==> src/rtl/uart_pkg.sv <==
// Shared definitions for the buffered UART transmitter: parity codes,
// FSM state encoding and elaboration-time helper functions.
package uart_pkg;

  localparam logic [1:0] PAR_NONE = 2'b00;
  localparam logic [1:0] PAR_EVEN = 2'b01;
  localparam logic [1:0] PAR_ODD  = 2'b10;

  typedef enum logic [2:0] {
    ST_IDLE,
    ST_START,
    ST_DATA,
    ST_PARITY,
    ST_STOP
  } state_t;

  // Smallest r with 2**r >= v.
  function automatic int clog2(input int v);
    int r;
    for (r = 0; (1 << r) < v; r++) begin
    end
    return r;
  endfunction

  // Clocks per bit, rounded to nearest.
  function automatic int calc_div(input int clk_freq, input int baud);
    return (clk_freq + baud / 2) / baud;
  endfunction

endpackage

==> src/rtl/uart_baud_div.sv <==
// Bit-period counter: counts 0..DIV-1, emits a one-cycle tick on the last
// count and restarts from 0 on each tick or on an explicit restart.
module uart_baud_div #(
  parameter int DIV = 24
) (
  input  logic clk,
  input  logic rst_n,
  input  logic restart,
  output logic tick
);

  localparam int CW = (DIV > 2) ? uart_pkg::clog2(DIV) : 1;

  logic [CW-1:0] cnt_q;

  assign tick = (cnt_q == CW'(DIV - 1));

  // Free-running count, reloaded on restart or at the end of a bit period.
  always_ff @(posedge clk or negedge rst_n) begin
    if (!rst_n) begin
      cnt_q <= '0;
    end else if (restart || tick) begin
      cnt_q <= '0;
    end else begin
      cnt_q <= cnt_q + 1'b1;
    end
  end

endmodule

==> src/rtl/uart_tx_fifo.sv <==
// Buffered UART transmitter: FIFO in front of a start/data/parity/stop
// serialiser. Frames leave back-to-back while the FIFO holds words.
//
// Input handshake: a word transfers on a rising clk edge where
// s_valid && s_ready; s_ready depends only on FIFO occupancy (not on
// s_valid), and s_data must be stable while s_valid is high.
module uart_tx_fifo
  import uart_pkg::*;
#(
  parameter int CLK_FREQ   = 24000000,
  parameter int BAUD       = 1000000,
  parameter int DATA_BITS  = 8,
  parameter int FIFO_DEPTH = 4
) (
  input  logic                                 clk,
  input  logic                                 rst_n,
  input  logic [1:0]                           cfg_parity,
  input  logic                                 cfg_stop2,
  input  logic                                 s_valid,
  output logic                                 s_ready,
  input  logic [DATA_BITS-1:0]                 s_data,
  output logic                                 tx,
  output logic                                 busy,
  output logic [uart_pkg::clog2(FIFO_DEPTH):0] fifo_level,
  output state_t                               dbg_state
);

  localparam int DIV = calc_div(CLK_FREQ, BAUD);
  localparam int AW  = clog2(FIFO_DEPTH);
  localparam int LW  = AW + 1;
  localparam int IW  = clog2(DATA_BITS);

  if (DIV < 2) begin : g_bad_div
    $error("uart_tx_fifo: DIV must be at least 2");
  end
  if (DATA_BITS < 5 || DATA_BITS > 9) begin : g_bad_bits
    $error("uart_tx_fifo: DATA_BITS must be 5..9");
  end
  if (FIFO_DEPTH < 2 || (FIFO_DEPTH & (FIFO_DEPTH - 1)) != 0) begin : g_bad_depth
    $error("uart_tx_fifo: FIFO_DEPTH must be a power of two >= 2");
  end

  logic [DATA_BITS-1:0] mem [FIFO_DEPTH];
  logic [LW-1:0]        wptr_q, rptr_q;
  logic                 empty, full, push, pop;

  state_t               state_q, state_d;
  logic [DATA_BITS-1:0] shift_q;
  logic [IW-1:0]        bit_idx_q;
  logic                 par_en_q, par_bit_q, stop2_q, stop_cnt_q;
  logic                 tick, tx_d;

  assign fifo_level = wptr_q - rptr_q;
  assign empty      = (wptr_q == rptr_q);
  assign full       = (fifo_level == LW'(FIFO_DEPTH));
  assign s_ready    = !full;
  assign push       = s_valid && s_ready;
  assign dbg_state  = state_q;

  uart_baud_div #(.DIV(DIV)) u_baud (
    .clk     (clk),
    .rst_n   (rst_n),
    .restart (pop),
    .tick    (tick)
  );

  // FIFO storage; contents need no reset since the pointers define validity.
  always_ff @(posedge clk) begin
    if (push) mem[wptr_q[AW-1:0]] <= s_data;
  end

  // FIFO pointers, one bit wider than the index to tell full from empty.
  always_ff @(posedge clk or negedge rst_n) begin
    if (!rst_n) begin
      wptr_q <= '0;
      rptr_q <= '0;
    end else begin
      if (push) wptr_q <= wptr_q + 1'b1;
      if (pop)  rptr_q <= rptr_q + 1'b1;
    end
  end

  // Next-state, pop decision and next line level.
  always_comb begin
    state_d = state_q;
    pop     = 1'b0;
    tx_d    = 1'b1;
    case (state_q)
      ST_IDLE: begin
        if (!empty) begin
          pop     = 1'b1;
          state_d = ST_START;
        end
      end
      ST_START: begin
        tx_d = 1'b0;
        if (tick) state_d = ST_DATA;
      end
      ST_DATA: begin
        tx_d = shift_q[0];
        if (tick && bit_idx_q == IW'(DATA_BITS - 1)) begin
          state_d = par_en_q ? ST_PARITY : ST_STOP;
        end
      end
      ST_PARITY: begin
        tx_d = par_bit_q;
        if (tick) state_d = ST_STOP;
      end
      ST_STOP: begin
        if (tick) begin
          if (stop2_q && !stop_cnt_q) begin
            state_d = ST_STOP;
          end else if (!empty) begin
            pop     = 1'b1;
            state_d = ST_START;
          end else begin
            state_d = ST_IDLE;
          end
        end
      end
      default: state_d = ST_IDLE;
    endcase
  end

  // State, line and busy registers; reset forces the line idle at once.
  always_ff @(posedge clk or negedge rst_n) begin
    if (!rst_n) begin
      state_q <= ST_IDLE;
      tx      <= 1'b1;
      busy    <= 1'b0;
    end else begin
      state_q <= state_d;
      tx      <= tx_d;
      busy    <= (state_q != ST_IDLE) || !empty;
    end
  end

  // Frame datapath: load word and frame config on pop, shift on data ticks.
  always_ff @(posedge clk or negedge rst_n) begin
    if (!rst_n) begin
      shift_q    <= '0;
      bit_idx_q  <= '0;
      par_en_q   <= 1'b0;
      par_bit_q  <= 1'b0;
      stop2_q    <= 1'b0;
      stop_cnt_q <= 1'b0;
    end else if (pop) begin
      shift_q    <= mem[rptr_q[AW-1:0]];
      bit_idx_q  <= '0;
      par_en_q   <= (cfg_parity == PAR_EVEN) || (cfg_parity == PAR_ODD);
      par_bit_q  <= (cfg_parity == PAR_ODD) ? ~(^mem[rptr_q[AW-1:0]])
                                            :  (^mem[rptr_q[AW-1:0]]);
      stop2_q    <= cfg_stop2;
      stop_cnt_q <= 1'b0;
    end else if (tick) begin
      if (state_q == ST_DATA) begin
        shift_q   <= {1'b0, shift_q[DATA_BITS-1:1]};
        bit_idx_q <= bit_idx_q + 1'b1;
      end
      if (state_q == ST_STOP) stop_cnt_q <= 1'b1;
    end
  end

endmodule

==> config.mk <==
export PLATFORM = asap7
export DESIGN_NAME = uart_tx_fifo
export DESIGN_NICKNAME = d
export VERILOG_FILES = /design/src/rtl/uart_pkg.sv /design/src/rtl/uart_baud_div.sv /design/src/rtl/uart_tx_fifo.sv
export SDC_FILE = /design/constraint.sdc
export NUM_CORES = 1
export LEC_CHECK = 0
export BUFFER_PORTS_ARGS = -buffer_cell BUFx2_ASAP7_75t_R
export CELL_PAD_IN_SITES_DETAIL_PLACEMENT = 0
export CELL_PAD_IN_SITES_GLOBAL_PLACEMENT = 1
export CORE_MARGIN = 0.75
export CORE_UTILIZATION = 45
export CORNER = BC
export DETAILED_ROUTE_END_ITERATION = 8
export PLACE_DENSITY_LB_ADDON = 0.1
export SYNTH_ARGS = -nofsm -noshare
export SYNTH_HDL_FRONTEND = slang
export SYNTH_HIERARCHICAL = 1
export SYNTH_MINIMUM_KEEP_SIZE = 0
export SYNTH_SLANG_ARGS = --single-unit
==> constraint.sdc <==
# times in ps, capacitances in fF
create_clock -name clk -period 410 [get_ports clk]
set_clock_uncertainty 5 [all_clocks]
set_input_delay 0 -clock clk [delete_from_list [all_inputs] [get_ports clk]]
set_output_delay 0 -clock clk [all_outputs]
set_load 0.5 [all_outputs]
# ---- After elaboration in Yosys (flattened, before gate mapping)
# Memory sizes are Yosys's and may differ from the RTL's.
# Cells that the tools add are included.
# Widths: inputs -> output; s select.
dict set report classes {
  n_addsub 5
  eq_ne 15
  n_mux 27
  bitwise_logic 1
  reduce_logical 18
}
# op count
set op_table {}
lappend op_table {{$mux 3} 10}
lappend op_table {{$mux 8} 3}
lappend op_table {{$pmux 3 s5} 1}
lappend op_table {{$mux 1} 10}
lappend op_table {{$ne 2x2->1 const B} 5}
lappend op_table {{$add 3x1->3 const B} 3}
lappend op_table {{$eq 3x3->1 const B} 3}
lappend op_table {{$reduce_xor 8->1} 1}
lappend op_table {{$eq 3x2->1 const B} 2}
lappend op_table {{$reduce_bool 2->1} 3}
lappend op_table {{$add 5x1->5 const B} 1}
lappend op_table {{$eq 5x5->1 const B} 1}
lappend op_table {{$mux 5} 1}
lappend op_table {{$reduce_and 5->1} 1}
lappend op_table {{$reduce_and 2->1} 2}
lappend op_table {{$eq 3x1->1 const B} 1}
lappend op_table {{$eq 3x3->1} 1}
lappend op_table {{$logic_and 1x1->1} 3}
lappend op_table {{$logic_not 1->1} 3}
lappend op_table {{$logic_not 3->1} 1}
lappend op_table {{$logic_or 1x1->1} 3}
lappend op_table {{$pmux 1 s3} 1}
lappend op_table {{$reduce_bool 3->1} 1}
lappend op_table {{$sub 3x3->3} 1}
lappend op_table {{other kinds (4)} 4}
dict set report totals {
  regBits 31
  mem_bits_rw 32
  input_bits 14
  output_inout_bits 9
  memories 1
}
# name depth word_bits rd rd_clocked_by_memory_dff wr line_no
set memory_table {}
lappend memory_table {mem 4 8 1 0 1 uart_tx_fifo.sv:43} ;# logic [DATA_BITS-1:0] mem [FIFO_DEPTH];

# ---- Depth between registers and ports, before layout
dict set report logic_depth {
  word_depth 7
  mapped_depth 13
  depth_no_buf 9
}

# ---- By module
# The synthesis kept the hierarchy.
# module instances cells_per_inst area_per_inst_um2
set by_module_without_submodules {}
lappend by_module_without_submodules {uart_tx_fifo 1 339 49.266}
lappend by_module_without_submodules {uart_baud_div 1 23 3.572}

# ---- Least setup slack after synthesis
# No wires, ideal clock.
dict set report synth_timing {
  path_type {register to register}
  from {register rptr_q[0]}
  to {memory mem[2][5]}
  arrival_time_ps 250.9
  required_ps 390.0
  slack_ps 139.0
  path_stages_with_launch 13
  n_path_buf 4
  cell_sequence {DFFASRHQNx1 -> BUFx6f -> INVx3 -> BUFx3 -> NAND2x1 -> FAx1 -> XNOR2x2 -> AND3x1 -> OR3x1 -> BUFx3 -> BUFx3 -> NAND2x1 -> OA21x2}
}
dict set report synth_between {
  elab_chain_len 6
}
# element line_no
set synth_lines {}
lappend synth_lines {{from (decl)} uart_tx_fifo.sv:44} ;# logic [LW-1:0] wptr_q, rptr_q;
lappend synth_lines {{from (signal assigned)} uart_tx_fifo.sv:79} ;# if (pop) rptr_q <= rptr_q + 1'b1;
lappend synth_lines {{$sub 3x3->3} uart_tx_fifo.sv:53} ;# assign fifo_level = wptr_q - rptr_q;
lappend synth_lines {{via fifo_level, one bit} uart_tx_fifo.sv:24} ;# output logic [uart_pkg::clog2(FIFO_DEPTH):0] fifo_level,
lappend synth_lines {{$eq 3x3->1} uart_tx_fifo.sv:55} ;# assign full = (fifo_level == LW'(FIFO_DEPTH));
lappend synth_lines {{$logic_not 1->1} uart_tx_fifo.sv:56} ;# assign s_ready = !full;
lappend synth_lines {{$logic_and 1x1->1} uart_tx_fifo.sv:57} ;# assign push = s_valid && s_ready;
lappend synth_lines {{$mux 1} uart_tx_fifo.sv:69} ;# if (push) mem[wptr_q[AW-1:0]] <= s_data;
lappend synth_lines {{$mux 1 (not written as such)} uart_tx_fifo.sv:69}
lappend synth_lines {{to (decl)} uart_tx_fifo.sv:43}
# The timed path passes the listed nets, and every way through them passes these cells.

# ---- Final worst setup path
dict set report layout_timing {
  from {register rptr_q[0]}
  to {memory mem[1][5]}
}
dict set report layout_between {
  elab_chain_len 6
}
# element line_no
set layout_lines {}
lappend layout_lines {{$sub 3x3->3} uart_tx_fifo.sv:53}
lappend layout_lines {{$eq 3x3->1} uart_tx_fifo.sv:55}
lappend layout_lines {{$logic_not 1->1} uart_tx_fifo.sv:56}
lappend layout_lines {{$logic_and 1x1->1} uart_tx_fifo.sv:57}
lappend layout_lines {{$mux 1} uart_tx_fifo.sv:69}
lappend layout_lines {{$mux 1 (not written as such)} uart_tx_fifo.sv:69}
# No other way between the ends.

==> results.json <==
{
  "ir_worst_vdd_mv": 4.406,
  "cts-root-buf": "BUFx4",
  "drt-initial-drc-count": 38,
  "design_area_um2": 60.80,
  "cpMaxStageDelayCell": "OR4x1",
  "cts_tree": "done",
  "worstSetupStartpointType": "register",
  "hp-class": "in -> reg",
  "io_buffer_count": 22,
  "fin_util_pct": 53.46,
  "drive_gt1_share_pct": 43.74,
  "timing.hold.ws_ps": 2.231,
  "rsz0062_at_grt": "no",
  "dieArea_um2": 152.2,
  "cellLeakagePower_nw": 34.07,
  "syn_area_um2": 52.84,
  "cts_setup_buffers": 0,
  "grt_pass1_wl_um": 1417,
  "powerDensity_nw_per_um2": 16080,
  "grt_max_degree": 32,
  "tightest_slew_ps": 115.1,
  "yosysTopAreaCell": "DFFASRHQNx1",
  "dieHeight_um": 12.34,
  "synth_fa_ha_area_share_pct": 0.3863,
  "cts.htree.levels": 3,
  "outcome": "completed",
  "cts-buffers-inserted": 9,
  "cts.clk_slew.worst_paths_ps": 15,
  "die_w_um": 12.34,
  "gp_congestion": 0.5337,
  "gr-usage-all-layers_pct": 7.193,
  "core_region_area_um2": 113.7,
  "timing.fmax_mhz": 3155,
  "dp_hpwl_um": 590.3,
  "hold_viol": 0,
  "insertion_delay_ps": 46,
  "synth_area_leaders": "DFFASRHQNx1, DFFHQNx1, OA21x2",
  "arrival_ps": 350,
  "synthSimpleGateAreaFrac_pct": 20.25,
  "cpPeakStageDelay_ps": 65,
  "ys_ff_latch": 63,
  "clockBufferDepth": 2,
  "syn_inst": 362,
  "yosysSeqAreaShare_pct": 39.90,
  "timing.slew.headroom_pct": 64.05,
  "period_share_pct": 77.31,
  "grt_remaining_overflow": 0,
  "rows": 39,
  "cp-end-kind": "register",
  "yosysUniqueCellTypes": 36,
  "setup_viol": 0,
  "fillerInstances": 628,
  "vias": 3365,
  "dr.pass1.iters": 2,
  "cpMostUsedCell": "NAND2x1",
  "io_pins": 23,
  "vias_per_cell": 6.313,
  "max-cap-violations": 0,
  "synth_comb_area_leader": "compound AO/OA/AOI/OAI gates",
  "critPathMaxFanout": 18,
  "drt-wirelength-per-cell_um": 1.567,
  "start_util_pct": 46.46,
  "setup_tns_ps": 0,
  "drc": 0,
  "drtAntennaViolNets": 0,
  "cp.required_ps": 443,
  "final_nets": 465,
  "synth_area_per_cell_um2": 0.1460,
  "synth_xor_area_share_pct": 4.001,
  "syn2layout_area_growth_pct": 15.07,
  "diodes": 0,
  "async_flop_share_pct": 49.21,
  "wirelength_um": 835,
  "synth_compound_area_share_pct": 27.29,
  "yosysWarnings": 33,
  "worstSetupPathType": "reg -> reg",
  "clock_sinks": 63,
  "crit_chain": "BUFx3 -> INVx3 -> NAND2x1 -> FAx1 -> XNOR2x2 -> AND3x1 -> OR4x1 -> NAND2x1 -> OA21x2 -> BUFx2",
  "ys.flop_type": "DFFHQNx1",
  "period_needed_ps": 317.0,
  "first_global_vias": 3225,
  "dpl_cell_area_um2": 55.65,
  "slew_viol_final": 0,
  "synth_top_cell_area_share_pct": 22.24
}
-- critical path: cells and delay by family (launching register included) --
family          cells  cell delay (ps)
flops               1               39
simple gates        4              113
xor+xnor            1               38
compound gates      1               18
buf+inv             3               66
fa+ha+maj           1               20
-- state kept, by name, summed over array words and instances (netlist names) --
register / flops
rptr_q: 3
par_bit_q: 1
bit_idx_q: 3
dbg_state: 3
wptr_q: 3
busy: 1
shift_q: 8
par_en_q: 1
u_baud/cnt_q: 5
mem: 32
stop2_q: 1
tx: 1
stop_cnt_q: 1
-- logic make-up after synthesis --
group | after synthesis
AND/OR/NAND/NOR | 114
AO/OA/AOI/OAI | 109
flip-flops | 63
buffers and inverters | 60
XOR/XNOR | 13
other | 2
adder cells (fa/ha/maj) | 1
-- power by group --
group | total (mW) | internal, mW | switching [mW]
sequential | 0.375 | 0.316 | 0.0587
combinational | 0.421 | 0.245 | 0.177
clock | 0.181 | 0.103 | 0.0787
-- cell type report --
class / instances / area (um2) / area share [%]
clock buffer: 16 / 1.793 / 2.950
inverter: 38 / 1.720 / 2.830
sequential: 63 / 21.08 / 34.68
tap: 78 / 2.274 / 3.741
multi-input combinational: 237 / 27.44 / 45.13
timing repair buffer: 70 / 5.132 / 8.441
tie: 31 / 1.356 / 2.230
-- stage by stage --
stage,power [mW],cells,setup slack (ps)
2_1_floorplan,0.7488,391,139.0
3_3_place_gp,0.7762,471,101.5
3_5_place_dp,0.7767,471,101.8
4_1_cts,0.9819,533,93.26
5_1_grt,1.011,533,81.56
6_report,0.9777,533,93.01
-- synth_stat cells (8+ instances only) --
cell          n
NAND2x1      48
OA21x2       43
INVx1        36
DFFHQNx1     32
DFFASRHQNx1  31
AND2x2       18
AND3x1       16
AO211x2      16
OA211x2      15
OR3x1        12
AO21x1       11
AOI211x1     10
BUFx3         8
-- cell usage in the layout (no fill, tap or decap), types with 4 or more instances in the layout --
cell         instances
INVx1               36
AO221x1              6
AND3x1              16
NOR2x1               6
BUFx4                9
AO21x1              11
OR3x1               12
AND2x2              18
NAND2x1             48
DFFHQNx1            32
XOR2x2               4
OA21x2              43
DFFASRHQNx1         31
OA211x2             15
TIEHIx1             31
OAI21x1              4
XNOR2x2              7
BUFx2               72
AOI211x1            10
AO211x2             16
-- worst paths after layout --
kind,start,endpoint,slack [ps],depth (start not counted)
worst max-delay path,rptr_q[0]$_DFFE_PN0P_,mem[1][5]$_DFFE_PP_,93,10
worst min-delay path,s_data[2],mem[3][2]$_DFFE_PP_,2,5
worst max register to register,rptr_q[0]$_DFFE_PN0P_,mem[1][5]$_DFFE_PP_,93,10
worst min register to register,stop_cnt_q$_DFFE_PN0P_,stop_cnt_q$_DFFE_PN0P_,36,1
max in group asynchronous,rst_n,tx$_DFF_PN1_,345,5
min in group asynchronous,rst_n,dbg_state[0]$_DFFE_PN0P_,8,5
-- routing by layer --
| layer | routed length, um | track usage [%] | vias to the layer above |
|---|---|---|---|
| M1 | - | - | 1370 |
| M2 | 370 | 16.65 | 1877 |
| M3 | 407 | 14.12 | 94 |
| M4 | 38 | 2.064 | 24 |
| M5 | 18 | 2.438 | 0 |
| M6 | 0 | 0 | 0 |
| M7 | 0 | 0 | - |
-- timing repair --
item                      in CTS  in global routing
gates resized for setup        0                  0
hold endpoints to repair      67                  0
hold buffers                  46                  0
Note: power is estimated with default switching activity, not from simulation.
